### src/rtl/pc_fetch_stage_pkg.sv
// Shared constants for the fetch path: PC_Src encodings (also used by the PC control unit),
// the bubble encoding and the fetch FSM state type.
package pc_fetch_stage_pkg;

   localparam logic [1:0] PC_SRC_SEQ = 2'b00;
   localparam logic [1:0] PC_SRC_BR  = 2'b01;
   localparam logic [1:0] PC_SRC_JR  = 2'b10;
   localparam logic [1:0] PC_SRC_JMP = 2'b11;

   localparam logic [31:0] NOP_INSTR = 32'h0000_0000;

   typedef enum logic [1:0] {
      ST_BOOT  = 2'd0,
      ST_FETCH = 2'd1,
      ST_HOLD  = 2'd2
   } fetch_state_t;

   // A redirect only exists when Kill is paired with a non-sequential source.
   function automatic logic is_redirect(input logic kill, input logic [1:0] pc_src);
      return kill && (pc_src != PC_SRC_SEQ);
   endfunction

endpackage

### src/rtl/pc_fetch_stage_if.sv
// Bundle between the PC control unit / imem / decode side (master) and the fetch stage (slave).
interface pc_fetch_stage_if #(
   parameter int ADDR_W  = 32,
   parameter int INSTR_W = 32,
   parameter int CNT_W   = 16
);
   import pc_fetch_stage_pkg::*;

   // Kill and Stall are level signals sampled every rising edge; there is no ready back-pressure:
   // a Kill presented while Stall=1 is dropped and must be presented again by decode.
   logic [1:0]         PC_Src;
   logic               Kill;
   logic               Stall;
   logic [ADDR_W-1:0]  Branch_Target;
   logic [ADDR_W-1:0]  JR_Target;
   logic [ADDR_W-1:0]  Jump_Target;
   logic [INSTR_W-1:0] Imem_Instr;
   logic [ADDR_W-1:0]  Imem_Addr;
   logic [INSTR_W-1:0] IF_ID_Instr;
   logic [ADDR_W-1:0]  IF_ID_PC;
   logic [ADDR_W-1:0]  IF_ID_PCnext;
   logic               IF_ID_Valid;
   logic [CNT_W-1:0]   Kill_Cnt;
   logic [CNT_W-1:0]   Stall_Cnt;
   logic               Proto_Err;
   fetch_state_t       Fetch_State;

   modport master (
      output PC_Src, Kill, Stall, Branch_Target, JR_Target, Jump_Target, Imem_Instr,
      input  Imem_Addr, IF_ID_Instr, IF_ID_PC, IF_ID_PCnext, IF_ID_Valid,
             Kill_Cnt, Stall_Cnt, Proto_Err, Fetch_State
   );

   modport slave (
      input  PC_Src, Kill, Stall, Branch_Target, JR_Target, Jump_Target, Imem_Instr,
      output Imem_Addr, IF_ID_Instr, IF_ID_PC, IF_ID_PCnext, IF_ID_Valid,
             Kill_Cnt, Stall_Cnt, Proto_Err, Fetch_State
   );

endinterface

### src/rtl/pc_next_mux.sv
// Combinational next-PC source: sequential PC+PC_INC and the 4:1 target select on PC_Src.
module pc_next_mux
   import pc_fetch_stage_pkg::*;
#(
   parameter int unsigned ADDR_W = 32,
   parameter int unsigned PC_INC = 1
) (
   input  logic [ADDR_W-1:0] pc,
   input  logic [1:0]        pc_src,
   input  logic [ADDR_W-1:0] branch_target,
   input  logic [ADDR_W-1:0] jr_target,
   input  logic [ADDR_W-1:0] jump_target,
   output logic [ADDR_W-1:0] target,
   output logic [ADDR_W-1:0] pc_seq
);

   // Wraps silently modulo 2^ADDR_W.
   assign pc_seq = pc + ADDR_W'(PC_INC);

   always_comb begin
      target = pc_seq;
      case (pc_src)
         PC_SRC_BR:  target = branch_target;
         PC_SRC_JR:  target = jr_target;
         PC_SRC_JMP: target = jump_target;
         default:    target = pc_seq;
      endcase
   end

endmodule

### src/rtl/pc_fetch_stage.sv
// Fetch stage: owns the PC, drives imem, fills the IF/ID register and squashes the
// wrong-path slot on a redirect. Stall freezes everything and wins over Kill.
module pc_fetch_stage
   import pc_fetch_stage_pkg::*;
#(
   parameter int unsigned        ADDR_W    = 32,
   parameter int unsigned        INSTR_W   = 32,
   parameter int unsigned        CNT_W     = 16,
   parameter logic [ADDR_W-1:0]  RESET_PC  = '0,
   parameter int unsigned        PC_INC    = 1,
   parameter logic [INSTR_W-1:0] NOP_INSTR = INSTR_W'(pc_fetch_stage_pkg::NOP_INSTR)
) (
   input logic             clk,
   input logic             rst_n,
   pc_fetch_stage_if.slave bus
);

   fetch_state_t       state_q, state_d;
   logic [ADDR_W-1:0]  pc_q, pc_d;
   logic [INSTR_W-1:0] instr_q, instr_d;
   logic [ADDR_W-1:0]  if_pc_q, if_pc_d;
   logic [ADDR_W-1:0]  if_next_q, if_next_d;
   logic               valid_q, valid_d;
   logic [CNT_W-1:0]   kill_cnt_q, kill_cnt_d;
   logic [CNT_W-1:0]   stall_cnt_q, stall_cnt_d;
   logic               err_q, err_d;

   logic [ADDR_W-1:0]  target;
   logic [ADDR_W-1:0]  pc_seq;
   logic               redirect;

   pc_next_mux #(
      .ADDR_W (ADDR_W),
      .PC_INC (PC_INC)
   ) u_next_mux (
      .pc            (pc_q),
      .pc_src        (bus.PC_Src),
      .branch_target (bus.Branch_Target),
      .jr_target     (bus.JR_Target),
      .jump_target   (bus.Jump_Target),
      .target        (target),
      .pc_seq        (pc_seq)
   );

   assign redirect = is_redirect(bus.Kill, bus.PC_Src);

   always_ff @(posedge clk or negedge rst_n) begin
      if (!rst_n) begin
         state_q     <= ST_BOOT;
         pc_q        <= RESET_PC;
         instr_q     <= NOP_INSTR;
         if_pc_q     <= '0;
         if_next_q   <= '0;
         valid_q     <= 1'b0;
         kill_cnt_q  <= '0;
         stall_cnt_q <= '0;
         err_q       <= 1'b0;
      end else begin
         state_q     <= state_d;
         pc_q        <= pc_d;
         instr_q     <= instr_d;
         if_pc_q     <= if_pc_d;
         if_next_q   <= if_next_d;
         valid_q     <= valid_d;
         kill_cnt_q  <= kill_cnt_d;
         stall_cnt_q <= stall_cnt_d;
         err_q       <= err_d;
      end
   end

   always_comb begin
      state_d     = state_q;
      pc_d        = pc_q;
      instr_d     = instr_q;
      if_pc_d     = if_pc_q;
      if_next_d   = if_next_q;
      valid_d     = valid_q;
      kill_cnt_d  = kill_cnt_q;
      stall_cnt_d = stall_cnt_q;
      err_d       = err_q;

      case (state_q)
         ST_BOOT: begin
            // First edge out of reset only drops a bubble into IF/ID; inputs are not looked at.
            state_d = ST_FETCH;
            instr_d = NOP_INSTR;
            valid_d = 1'b0;
         end

         ST_FETCH, ST_HOLD: begin
            if (bus.Stall) begin
               state_d     = ST_HOLD;
               stall_cnt_d = (stall_cnt_q == '1) ? stall_cnt_q : stall_cnt_q + CNT_W'(1);
            end else begin
               state_d = ST_FETCH;
               if (redirect) begin
                  pc_d       = target;
                  instr_d    = NOP_INSTR;
                  valid_d    = 1'b0;
                  kill_cnt_d = (kill_cnt_q == '1) ? kill_cnt_q : kill_cnt_q + CNT_W'(1);
               end else begin
                  pc_d      = pc_seq;
                  instr_d   = bus.Imem_Instr;
                  if_pc_d   = pc_q;
                  if_next_d = pc_seq;
                  valid_d   = 1'b1;
                  // Kill with a sequential source is a control-unit bug; fetch proceeds anyway.
                  if (bus.Kill) begin
                     err_d = 1'b1;
                  end
               end
            end
         end

         default: begin
            state_d = ST_BOOT;
         end
      endcase
   end

   assign bus.Imem_Addr    = pc_q;
   assign bus.IF_ID_Instr  = instr_q;
   assign bus.IF_ID_PC     = if_pc_q;
   assign bus.IF_ID_PCnext = if_next_q;
   assign bus.IF_ID_Valid  = valid_q;
   assign bus.Kill_Cnt     = kill_cnt_q;
   assign bus.Stall_Cnt    = stall_cnt_q;
   assign bus.Proto_Err    = err_q;
   assign bus.Fetch_State  = state_q;

endmodule

### src/flat_wrapper.sv
// flat-port wrapper written by rule: the top's interface ports become plain ports
module pc_fetch_stage_flat import pc_fetch_stage_pkg::*;
#(
   parameter int unsigned        ADDR_W    = 32,
   parameter int unsigned        INSTR_W   = 32,
   parameter int unsigned        CNT_W     = 16,
   parameter logic [ADDR_W-1:0]  RESET_PC  = '0,
   parameter int unsigned        PC_INC    = 1,
   parameter logic [INSTR_W-1:0] NOP_INSTR = INSTR_W'(pc_fetch_stage_pkg::NOP_INSTR)
)
  (clk, rst_n, bus_PC_Src, bus_Kill, bus_Stall, bus_Branch_Target, bus_JR_Target, bus_Jump_Target, bus_Imem_Instr, bus_Imem_Addr, bus_IF_ID_Instr, bus_IF_ID_PC, bus_IF_ID_PCnext, bus_IF_ID_Valid, bus_Kill_Cnt, bus_Stall_Cnt, bus_Proto_Err, bus_Fetch_State);
  pc_fetch_stage_if #(.ADDR_W(ADDR_W), .INSTR_W(INSTR_W), .CNT_W(CNT_W)) bus_i ();
  input logic clk;
  input logic rst_n;
  input wire logic [$bits(bus_i.PC_Src)-1:0] bus_PC_Src;
  input wire logic [$bits(bus_i.Kill)-1:0] bus_Kill;
  input wire logic [$bits(bus_i.Stall)-1:0] bus_Stall;
  input wire logic [$bits(bus_i.Branch_Target)-1:0] bus_Branch_Target;
  input wire logic [$bits(bus_i.JR_Target)-1:0] bus_JR_Target;
  input wire logic [$bits(bus_i.Jump_Target)-1:0] bus_Jump_Target;
  input wire logic [$bits(bus_i.Imem_Instr)-1:0] bus_Imem_Instr;
  output wire logic [$bits(bus_i.Imem_Addr)-1:0] bus_Imem_Addr;
  output wire logic [$bits(bus_i.IF_ID_Instr)-1:0] bus_IF_ID_Instr;
  output wire logic [$bits(bus_i.IF_ID_PC)-1:0] bus_IF_ID_PC;
  output wire logic [$bits(bus_i.IF_ID_PCnext)-1:0] bus_IF_ID_PCnext;
  output wire logic [$bits(bus_i.IF_ID_Valid)-1:0] bus_IF_ID_Valid;
  output wire logic [$bits(bus_i.Kill_Cnt)-1:0] bus_Kill_Cnt;
  output wire logic [$bits(bus_i.Stall_Cnt)-1:0] bus_Stall_Cnt;
  output wire logic [$bits(bus_i.Proto_Err)-1:0] bus_Proto_Err;
  output wire logic [$bits(bus_i.Fetch_State)-1:0] bus_Fetch_State;
  assign bus_i.PC_Src = bus_PC_Src;
  assign bus_i.Kill = bus_Kill;
  assign bus_i.Stall = bus_Stall;
  assign bus_i.Branch_Target = bus_Branch_Target;
  assign bus_i.JR_Target = bus_JR_Target;
  assign bus_i.Jump_Target = bus_Jump_Target;
  assign bus_i.Imem_Instr = bus_Imem_Instr;
  assign bus_Imem_Addr = bus_i.Imem_Addr;
  assign bus_IF_ID_Instr = bus_i.IF_ID_Instr;
  assign bus_IF_ID_PC = bus_i.IF_ID_PC;
  assign bus_IF_ID_PCnext = bus_i.IF_ID_PCnext;
  assign bus_IF_ID_Valid = bus_i.IF_ID_Valid;
  assign bus_Kill_Cnt = bus_i.Kill_Cnt;
  assign bus_Stall_Cnt = bus_i.Stall_Cnt;
  assign bus_Proto_Err = bus_i.Proto_Err;
  assign bus_Fetch_State = bus_i.Fetch_State;
  pc_fetch_stage #(.ADDR_W(ADDR_W), .INSTR_W(INSTR_W), .CNT_W(CNT_W), .RESET_PC(RESET_PC), .PC_INC(PC_INC), .NOP_INSTR(NOP_INSTR)) u_core (.clk(clk), .rst_n(rst_n), .bus(bus_i));
endmodule
### config.mk
export PLATFORM = asap7
export DESIGN_NAME = pc_fetch_stage_flat
export DESIGN_NICKNAME = d
export VERILOG_FILES = /design/src/rtl/pc_fetch_stage_pkg.sv /design/src/rtl/pc_fetch_stage_if.sv /design/src/rtl/pc_next_mux.sv /design/src/rtl/pc_fetch_stage.sv /design/src/flat_wrapper.sv
export SDC_FILE = /design/constraint.sdc
export NUM_CORES = 1
export LEC_CHECK = 0
export ABC_AREA = 1
export BUFFER_PORTS_ARGS = -buffer_cell BUFx2_ASAP7_75t_R
export CORE_ASPECT_RATIO = 0.6
export CORE_MARGIN = 1.5
export CORE_UTILIZATION = 50
export CORNER = BC
export CTS_BUF_LIST = BUFx8_ASAP7_75t_R
export CTS_CLUSTER_DIAMETER = 40
export DETAILED_ROUTE_END_ITERATION = 10
export PLACE_DENSITY_LB_ADDON = 0.08
export SKIP_CTS_REPAIR_TIMING = 1
export SLEW_MARGIN = 10
export SYNTH_ARGS = -nofsm -noshare
export SYNTH_HDL_FRONTEND = slang
export SYNTH_HIERARCHICAL = 1
export SYNTH_MINIMUM_KEEP_SIZE = 0
export SYNTH_SLANG_ARGS = --single-unit
### constraint.sdc
# times in ps, capacitances in fF
create_clock -name clk -period 210 [get_ports clk]
set_input_delay 42 -clock clk [delete_from_list [all_inputs] [get_ports clk]]
set_output_delay 42 -clock clk [all_outputs]
set_load 1 [all_outputs]
==> results.yml, run 1 <==
critical_path:
  crit_path_max_incr_delay_ps: 42
  worstPathCellList: "INVx2 -> NAND2x2 -> NOR2x2 -> NAND2x2 -> NOR2x1 -> XOR2x2 -> AO21x1 -> AO221x1"
  cp_slowest_cell: "DFFASRHQNx1"
  rr_worst_depth: 8
  cp_max_fo: 6
  cpMostUsedCell: "NAND2x2"
  crit_type: "reg -> reg"
  critPathArrivalTime_ps: 243
  cp_data_required_time_ps: 245
  end_kind: "flip-flop"
  timing.rr.end: "u_core/bus.Imem_Addr[12]$_DFFE_PN0P_"
  reg2reg_from: "u_core/bus.Imem_Addr[1]$_DFFE_PN0P_"
  regToRegSetupSlack_ps: 2
  cpLargestDelayFamily: "simple AND/OR/NAND/NOR gates"
  worst_setup_path_start_kind: "flip-flop"
  path_buf_inv: 1
power:
  p_int_mw: 3.84
  netSwitchingFraction_pct: 38.7
  seqPwrFrac_pct: 33.1
  irDropWorstVdd_mv: 16.7
  p_leak_nw: 92.6
  pwr_density_cell_nw_per_um2: 33800
  p_sw_mw: 2.42
  power.total_mw: 6.26
  power_frac_clock_pct: 15.1
  combPwrFrac_pct: 51.8
drt:
  ant_nets: 0
  vias: 11300
  wl_um: 3740
  m3WireLength_um: 1560
  wl_m4_um: 537
  post-route-drc-count: 0
  avgViaCountPerCell: 6.74
  firstDrtPassIters: 5
  post_drt_wl_per_cell_um: 2.24
  drt_iter0_drc: 315
  drt-m2-wl_um: 1420
floorplanning:
  rows: 48
  dieHeight_um: 16.1
  die_w_um: 24.8
  ios: 298
  coreArea_um2: 283
  dieArea_um2: 400
  start_util_pct: 50.6
sta:
  fmax_mhz: 4810
  timing.final.crit_share_pct: 99.1
  finClkSkew_ps: 3.81
  max_slew_margin_pct: 61.3
  whs_ps: 4.23
  finalSetupViolCount: 0
  min_period_ps: 208
  tightest_slew_ps: 124
  fin_ws_ps: 1.95
  final_max_slew_viol_count: 0
  fin_tns_setup_ps: 0
  rsz0062_at_grt: "true"
  hold_viol: 0
logic_synthesis:
  ys_seq_elements: 164
  ys_seq_area_share_pct: 43.5
  yosysTopAreaCellShare_pct: 43.5
  synth_top_cell_by_area: "DFFASRHQNx1"
  yosys-top-cells-area: "DFFASRHQNx1 43%, NOR2x1 8.9%, INVx1 6.2%"
  synthFlopType: "DFFASRHQNx1"
  syn_area_per_cell_um2: 0.137
  synthArstFlopShare_pct: 100
  yosysWarnings: 34
  syn-instance-count: 1047
  syn_area_um2: 143
  yosysUniqueCellTypes: 29
clocking:
  cts_buffers: 17
  cts_root_buf: "BUFx8"
  cts.path.max_buffers: 2
  clkLatencyLatePin_ps: 50
  numClockSinks: 164
  clk_pin_slew_ps: 14
  htreeDepth: 4
  cts_tree: "done"
run:
  max_cap_violations: 0
finish:
  drive_above_1_share_pct: 35.3
  synthToLayoutAreaGrowth_pct: 29.3
  fill_cells: 1598
  layout.nets: 1698
  stdcell_count: 1673
  mostFrequentLayoutCells: "297 x BUFx2, 190 x INVx1, 164 x DFFASRHQNx1, 164 x TIEHIx1, 139 x NOR2x1"
  antenna_cells: 0
  layout_commonest_cell: "BUFx2"
global_routing:
  track_usage_pct: 11.2
  grt_pass1_vias: 10500
  grt-ovfl-total: 0
  grt_pass1_wl_um: 5680
  grt_max_degree: 96
hold_path:
  hp-start: "bus_Imem_Instr[4]"
  hp-class: "in -> reg"
  hold_path_depth: 2
  min_to: "u_core/bus.IF_ID_Instr[4]$_DFFE_PN0P_"
placed_design:
  gp_congestion: 0.576
  dp_slack_ps: -0.0815
  dp_cells: 1632
  numPortBuffers: 297
  hpwl_um: 3000
outcome:
  status: "finished, final reports clean"
==> metal layers <==
metal	global-route usage, %	share of wire [%]	vias up
M1	-	-	4183
M2	26.6	38	6074
M3	19.3	42	813
M4	5.91	14	209
M5	3.97	6.0	0
M6	0	0	0
M7	0	0	-
==> cell usage after synthesis, types with 2 or more instances <==
cell type,number
INVx1,203
DFFASRHQNx1,164
NOR2x1,146
NAND2x1,96
AO21x1,92
AO22x1,63
XOR2x2,49
AND2x2,39
AO221x1,38
BUFx2,36
OAI21x1,35
AOI21x1,25
NAND2x2,12
BUFx3,7
NAND3x1,7
NOR2x2,6
XNOR2x2,6
NOR3x1,5
AND3x1,3
INVx2,3
OA21x2,3
OR2x2,2
==> cell families after synthesis <==
kind of cell           synth area share [%]
XOR/XNOR                               6.29
buffers and inverters                  8.96
AO/OA/AOI/OAI                          20.4
AND/OR/NAND/NOR                        20.8
flip-flops                             43.5
other                                0.0306
==> layout make-up <==
cell class	count	area, µm²	area share (%)
inverters	206	9.27	5.01
clock inverters	11	1.12	0.607
clock buffers	21	3.67	1.99
repair buffers	381	30.2	16.3
multi-input cells	630	68.5	37.1
well taps	96	2.80	1.51
tie cells	164	7.17	3.88
flip-flops and latches	164	62.2	33.6
==> worst register-to-register path, stage delays in order (launching register included) <==
cell and delay (ps):
DFFASRHQNx1 42, INVx2 9, NAND2x2 14, NOR2x2 17
NAND2x2 24, NOR2x1 25, XOR2x2 31, AO21x1 14
AO221x1 18
==> flip-flops by register name, summed over array words and instances (netlist names) <==
register,flops
u_core/bus.Imem_Addr,32
u_core/bus.Fetch_State,2
u_core/bus.Proto_Err,1
u_core/bus.Stall_Cnt,16
u_core/bus.IF_ID_Valid,1
u_core/bus.IF_ID_Instr,32
u_core/bus.IF_ID_PC,32
u_core/bus.IF_ID_PCnext,32
u_core/bus.Kill_Cnt,16
==> power groups by stage <==
stage | Combinational, mW | Sequential (mW) | Clock, mW
5_1_grt | 3.40 | 2.10 | 0.986
3_5_place_dp | 3.21 | 2.09 | 0
6_report | 3.24 | 2.07 | 0.944
2_1_floorplan | 2.14 | 2.06 | 0
3_3_place_gp | 3.20 | 2.08 | 0
4_1_cts | 3.22 | 2.06 | 0.949
==> stage by stage <==
step	area, µm²	utilization [%]
2_1_floorplan	150	-
3_3_place_gp	179	63.2
3_5_place_dp	179	63.2
4_1_cts	183	64.9
5_1_grt	185	65.4
6_report	185	65.4
==> how the worst max path moves through the flow <==
stage	from	endpoint	slack, ps	depth (start not counted)
2_1_floorplan	u_core/bus.Imem_Addr[0]$_DFFE_PN0P_	u_core/bus.Imem_Addr[29]$_DFFE_PN0P_	2	9
4_1_cts	u_core/bus.Imem_Addr[6]$_DFFE_PN0P_	u_core/bus.Imem_Addr[24]$_DFFE_PN0P_	-4	9
3_3_place_gp	u_core/bus.Imem_Addr[6]$_DFFE_PN0P_	u_core/bus.Imem_Addr[24]$_DFFE_PN0P_	3	9
3_5_place_dp	u_core/bus.Imem_Addr[6]$_DFFE_PN0P_	u_core/bus.Imem_Addr[24]$_DFFE_PN0P_	-0.08	9
5_1_grt	u_core/bus.Imem_Addr[0]$_DFFE_PN0P_	u_core/bus.Imem_Addr[12]$_DFFE_PN0P_	-4	8
6_report	u_core/bus.Imem_Addr[1]$_DFFE_PN0P_	u_core/bus.Imem_Addr[12]$_DFFE_PN0P_	2	8
No activity file was read; power rests on OpenSTA's default activity.
==> run 2: changes to the inputs <==
--- a/config.mk
+++ b/config.mk
@@ -5,11 +5,10 @@
 export SDC_FILE = /design/constraint.sdc
 export NUM_CORES = 1
 export LEC_CHECK = 0
-export ABC_AREA = 1
 export BUFFER_PORTS_ARGS = -buffer_cell BUFx2_ASAP7_75t_R
 export CORE_ASPECT_RATIO = 0.6
 export CORE_MARGIN = 1.5
-export CORE_UTILIZATION = 50
+export CORE_UTILIZATION = 49
 export CORNER = BC
 export CTS_BUF_LIST = BUFx8_ASAP7_75t_R
 export CTS_CLUSTER_DIAMETER = 40
==> results.yml, run 2 <==
outcome:
  violations: "setup timing"
  status: "finished with violations"
finish:
  antenna_cells: 0
  final_util_pct: 67.2
  mostFrequentLayoutCells: "307 x BUFx2, 170 x INVx1, 164 x DFFASRHQNx1, 164 x TIEHIx1, 103 x BUFx3"
  drive_above_1_share_pct: 50.5
  layout.nets: 1576
  layout_commonest_cell: "BUFx2"
  stdcell_count: 1547
  final_area_um2: 174
  synthToLayoutAreaGrowth_pct: 35.4
  fill_cells: 1422
critical_path:
  cp_data_required_time_ps: 255
  cp_max_fo: 6
  end_kind: "flip-flop"
  crit_type: "reg -> reg"
  path_buf_inv: 2
  critPathArrivalTime_ps: 285
  crit_path_max_incr_delay_ps: 43
  cp_slowest_cell: "DFFASRHQNx1"
  cpLargestDelayFamily: "simple AND/OR/NAND/NOR gates"
  worst_setup_path_start_kind: "flip-flop"
  worstPathCellList: "INVx2 -> AND4x2 -> AND4x2 -> BUFx3 -> AND3x1 -> XOR2x2 -> AO222x2 -> AO222x2"
sta:
  min_period_ps: 240
  timing.final.crit_share_pct: 114
  fmax_mhz: 4170
  whs_ps: 2.40
  final_max_slew_viol_count: 0
  max_slew_margin_pct: 66.9
  tightest_slew_ps: 106
  rsz0062_at_grt: "true"
  finClkSkew_ps: 4.14
  fin_ws_ps: -30.0
  fin_tns_setup_ps: -464
  hold_viol: 0
  finalSetupViolCount: 44
drt:
  vias: 10900
  firstDrtPassIters: 4
  post-route-drc-count: 0
  avgViaCountPerCell: 7.06
  drt_iter0_drc: 360
  post_drt_wl_per_cell_um: 2.41
  wl_um: 3720
  ant_nets: 0
floorplanning:
  dieArea_um2: 372
  coreArea_um2: 260
  dieHeight_um: 15.6
  ios: 298
  die_w_um: 23.9
  start_util_pct: 49.6
  rows: 46
placed_design:
  place_area_um2: 167
  numPortBuffers: 297
  dp_slack_ps: -27.5
  hpwl_um: 2910
  gp_congestion: 0.600
  dp_cells: 1492
global_routing:
  grt_max_degree: 64
  grt_pass1_vias: 9820
  track_usage_pct: 12.0
  grt-ovfl-total: 0
  grt_pass1_wl_um: 5530
logic_synthesis:
  syn-instance-count: 885
  synth_most_common_cell: "INVx1"
  synth_top_cell_by_area: "DFFASRHQNx1"
  yosysTopAreaCellShare_pct: 48.3
  yosys-top-cells-area: "DFFASRHQNx1 48%, AO222x2 6.5%, INVx1 5.9%"
  synthTopCellsByCount: "174 x INVx1, 164 x DFFASRHQNx1, 79 x AO21x1, 74 x AND2x2"
  synthFlopType: "DFFASRHQNx1"
  syn_area_per_cell_um2: 0.146
  ys_seq_area_share_pct: 48.3
  yosysWarnings: 34
  syn_area_um2: 129
  synthArstFlopShare_pct: 100
  yosysUniqueCellTypes: 31
  ys_seq_elements: 164
clocking:
  cts_root_buf: "BUFx8"
  clkLatencyLatePin_ps: 51
  htreeDepth: 4
  clk_pin_slew_ps: 14
  numClockSinks: 164
  cts_buffers: 17
  cts_tree: "done"
  cts.path.max_buffers: 2
hold_path:
  hp-class: "in -> reg"
run:
  max_cap_violations: 0
power:
  irDropWorstVdd_mv: 11.8
  pwr_density_cell_nw_per_um2: 35300
  p_leak_nw: 91.8
  power.total_mw: 6.16
[run 2: worst paths after layout]
kind                                                            from                                    end  slack (ps)  depth (start not counted)
worst min-delay path                               bus_Imem_Instr[8]  u_core/bus.IF_ID_Instr[8]$_DFFE_PN0P_           2                          2
worst max register to register   u_core/bus.Imem_Addr[1]$_DFFE_PN0P_   u_core/bus.Imem_Addr[15]$_DFFE_PN0P_         -30                          8
min in group asynchronous                                      rst_n    u_core/bus.IF_ID_PC[20]$_DFFE_PN0P_           9                          2
worst max-delay path             u_core/bus.Imem_Addr[1]$_DFFE_PN0P_   u_core/bus.Imem_Addr[15]$_DFFE_PN0P_         -30                          8
max in group asynchronous                                      rst_n  u_core/bus.IF_ID_Instr[1]$_DFFE_PN0P_         116                          3
worst min register to register  u_core/bus.Stall_Cnt[15]$_DFFE_PN0P_   u_core/bus.Stall_Cnt[15]$_DFFE_PN0P_          41                          1
[run 2: per-layer routing]
metal  vias to the layer above  routed length [µm]  track usage [%]
M1                        3950                   -                -
M2                        5870                1340             27.7
M3                         873                1610             21.0
M4                         234                 542             6.18
M5                           0                 233             4.51
M6                           0                   0                0
M7                           -                   0                0
[run 2: worst reg2reg max path, stage delays in order (launching register included)]
cell         delay, ps
DFFASRHQNx1         43
INVx2                9
AND4x2              33
AND4x2              37
BUFx3               17
AND3x1              19
XOR2x2              21
AO222x2             29
AO222x2             28
[run 2: kinds of logic after synthesis]
family	after synthesis	share of synthesized area, %
DFF	164	48.3
AOI/OAI and AO/OA	231	21.3
buffers and inverters	224	8.82
other	1	0.0340
adders and majority gates	1	0.102
and+or+nand+nor	216	15.5
xor gates and xnor gates	48	6.04
[run 2: power by group]
part           switching [mW]  internal (mW)  total, mW
clock network           0.466          0.441      0.907
registers               0.186           1.79       1.97
logic                    1.51           1.77       3.28
total                    2.16           4.00       6.16
[run 2: final cells by class]
type	instances	area, µm²	share of cell area, %
multi-input combinational	496	56.4	32.3
tap	92	2.68	1.54
inverter	174	7.70	4.41
clock inverter	13	1.04	0.594
timing repair buffer	425	33.9	19.5
clock buffer	19	3.32	1.91
tie	164	7.17	4.11
sequential	164	62.2	35.6
==> run 3: changes to the inputs <==
==> constraint.sdc (replaced) <==
# times in ps, capacitances in fF
create_clock -name clk -period 210 [get_ports clk]
set_input_delay 52.5 -clock clk [delete_from_list [all_inputs] [get_ports clk]]
set_output_delay 52.5 -clock clk [all_outputs]
set_load 1 [all_outputs]
==> results.yml, run 3 (synthesized netlist as in run 2, its figures left out) <==
outcome:
  status: "finished with violations"
  violations: "setup timing"
placed_design:
  hpwl_um: 2950
  gp_congestion: 0.596
  dp_cells: 1499
  numPortBuffers: 297
  dp_slack_ps: -27.4
  place_area_um2: 167
drt:
  wl_um: 3710
  drt_iter0_drc: 316
  post_drt_wl_per_cell_um: 2.41
  wl_m4_um: 548
  firstDrtPassIters: 4
  vias: 11000
  m3WireLength_um: 1590
  drt-m2-wl_um: 1320
  ant_nets: 0
  avgViaCountPerCell: 7.12
  post-route-drc-count: 0
clocking:
  clkLatencyLatePin_ps: 50
  cts_tree: "done"
  numClockSinks: 164
  clk_pin_slew_ps: 14
  cts.path.max_buffers: 2
  cts_buffers: 17
  htreeDepth: 4
  cts_root_buf: "BUFx8"
floorplanning:
  dieHeight_um: 15.6
  coreArea_um2: 260
  start_util_pct: 49.6
  rows: 46
  ios: 298
  dieArea_um2: 372
  die_w_um: 23.9
sta:
  fmax_mhz: 4190
  fin_ws_ps: -28.7
  rsz0062_at_grt: "true"
  timing.final.crit_share_pct: 114
  finClkSkew_ps: 3.87
  finalSetupViolCount: 35
  whs_ps: 4.64
  max_slew_margin_pct: 74.5
  final_max_slew_viol_count: 0
  hold_viol: 0
  min_period_ps: 239
  tightest_slew_ps: 81.5
critical_path:
  cp_max_fo: 6
  end_kind: "flip-flop"
  critPathArrivalTime_ps: 284
  crit_type: "reg -> reg"
  rr_worst_depth: 8
  cp_data_required_time_ps: 255
  worst_setup_path_start_kind: "flip-flop"
  regToRegSetupSlack_ps: -29
power:
  p_sw_mw: 2.16
  power_frac_clock_pct: 15.0
  irDropWorstVdd_mv: 12.0
  seqPwrFrac_pct: 32.1
  combPwrFrac_pct: 52.9
  p_leak_nw: 91.1
  netSwitchingFraction_pct: 35.2
  p_int_mw: 3.99
  pwr_density_cell_nw_per_um2: 35400
finish:
  drive_above_1_share_pct: 50.2
  final_area_um2: 174
  layout_commonest_cell: "BUFx2"
  layout.nets: 1570
  mostFrequentLayoutCells: "296 x BUFx2, 169 x INVx1, 164 x DFFASRHQNx1, 164 x TIEHIx1, 107 x BUFx3"
  synthToLayoutAreaGrowth_pct: 34.9
  stdcell_count: 1541
  antenna_cells: 0
run:
  max_cap_violations: 0
global_routing:
  grt_pass1_wl_um: 5510
  grt_max_degree: 41
  grt-ovfl-total: 0
  grt_pass1_vias: 9964
  track_usage_pct: 11.9
hold_path:
  hp-class: "in -> async"
[run 3: changes by cell type in the layout (fill, tap and decap cells not counted), sizes merged]
cell,change
INV,-1
BUF,-5
[run 3: path summary, 6_finish.rpt]
path / startpoint / end
worst max-delay path: u_core/bus.Imem_Addr[1]$_DFFE_PN0P_ / u_core/bus.Imem_Addr[15]$_DFFE_PN0P_
worst min-delay path: rst_n / u_core/bus.IF_ID_PC[21]$_DFFE_PN0P_
min in group clk: bus_Imem_Instr[11] / u_core/bus.IF_ID_Instr[11]$_DFFE_PN0P_
max in group asynchronous: rst_n / u_core/bus.IF_ID_Instr[16]$_DFFE_PN0P_
worst min register to register: u_core/bus.Kill_Cnt[15]$_DFFE_PN0P_ / u_core/bus.Kill_Cnt[15]$_DFFE_PN0P_
worst max register to register: u_core/bus.Imem_Addr[1]$_DFFE_PN0P_ / u_core/bus.Imem_Addr[15]$_DFFE_PN0P_
[run 3: through the flow]
stage	power [mW]	setup TNS (ps)	util [%]
global route	6.36	-517	66.9
global placement	5.21	-268	64.5
finish	6.15	-390	66.9
CTS	6.14	-389	66.2
detailed placement	5.23	-327	64.5
floorplan	4.06	-389	-
[run 3: power groups by stage]
| stage | Sequential [mW] | Clock (mW) | Combinational, mW |
|---|---|---|---|
| 4_1_cts | 1.97 | 0.924 | 3.25 |
| 2_1_floorplan | 2.00 | 0 | 2.06 |
| 3_5_place_dp | 2.00 | 0 | 3.24 |
| 5_1_grt | 1.99 | 0.963 | 3.40 |
| 6_report | 1.97 | 0.923 | 3.25 |
| 3_3_place_gp | 1.99 | 0 | 3.22 |
[run 3: metal layers]
layer	vias up	share of wire, %	global-route usage, %
M6	0	0	0
M5	2	6.9	5.21
M3	861	43	20.5
M7	-	0	0
M2	5952	36	27.5
M1	3937	-	-
M4	226	15	6.01
[run 3: critical path, stage by stage (launching register included)]
cell	delay [ps]
DFFASRHQNx1	43
INVx2	8
AND4x2	33
AND4x2	35
BUFx3	17
AND3x1	19
XOR2x2	21
AO222x2	29
AO222x2	28
[run 3: area by class of cell]
cell class / count / area [µm²]
Multi-Input combinational cell: 496 / 56.3
Inverter: 174 / 7.70
Tap cell: 92 / 2.68
Timing Repair Buffer: 419 / 33.3
Clock buffer: 20 / 3.50
Fill cell: 1410 / 85.8
Tie cell: 164 / 7.17
Sequential cell: 164 / 62.2
Clock inverter: 12 / 0.962
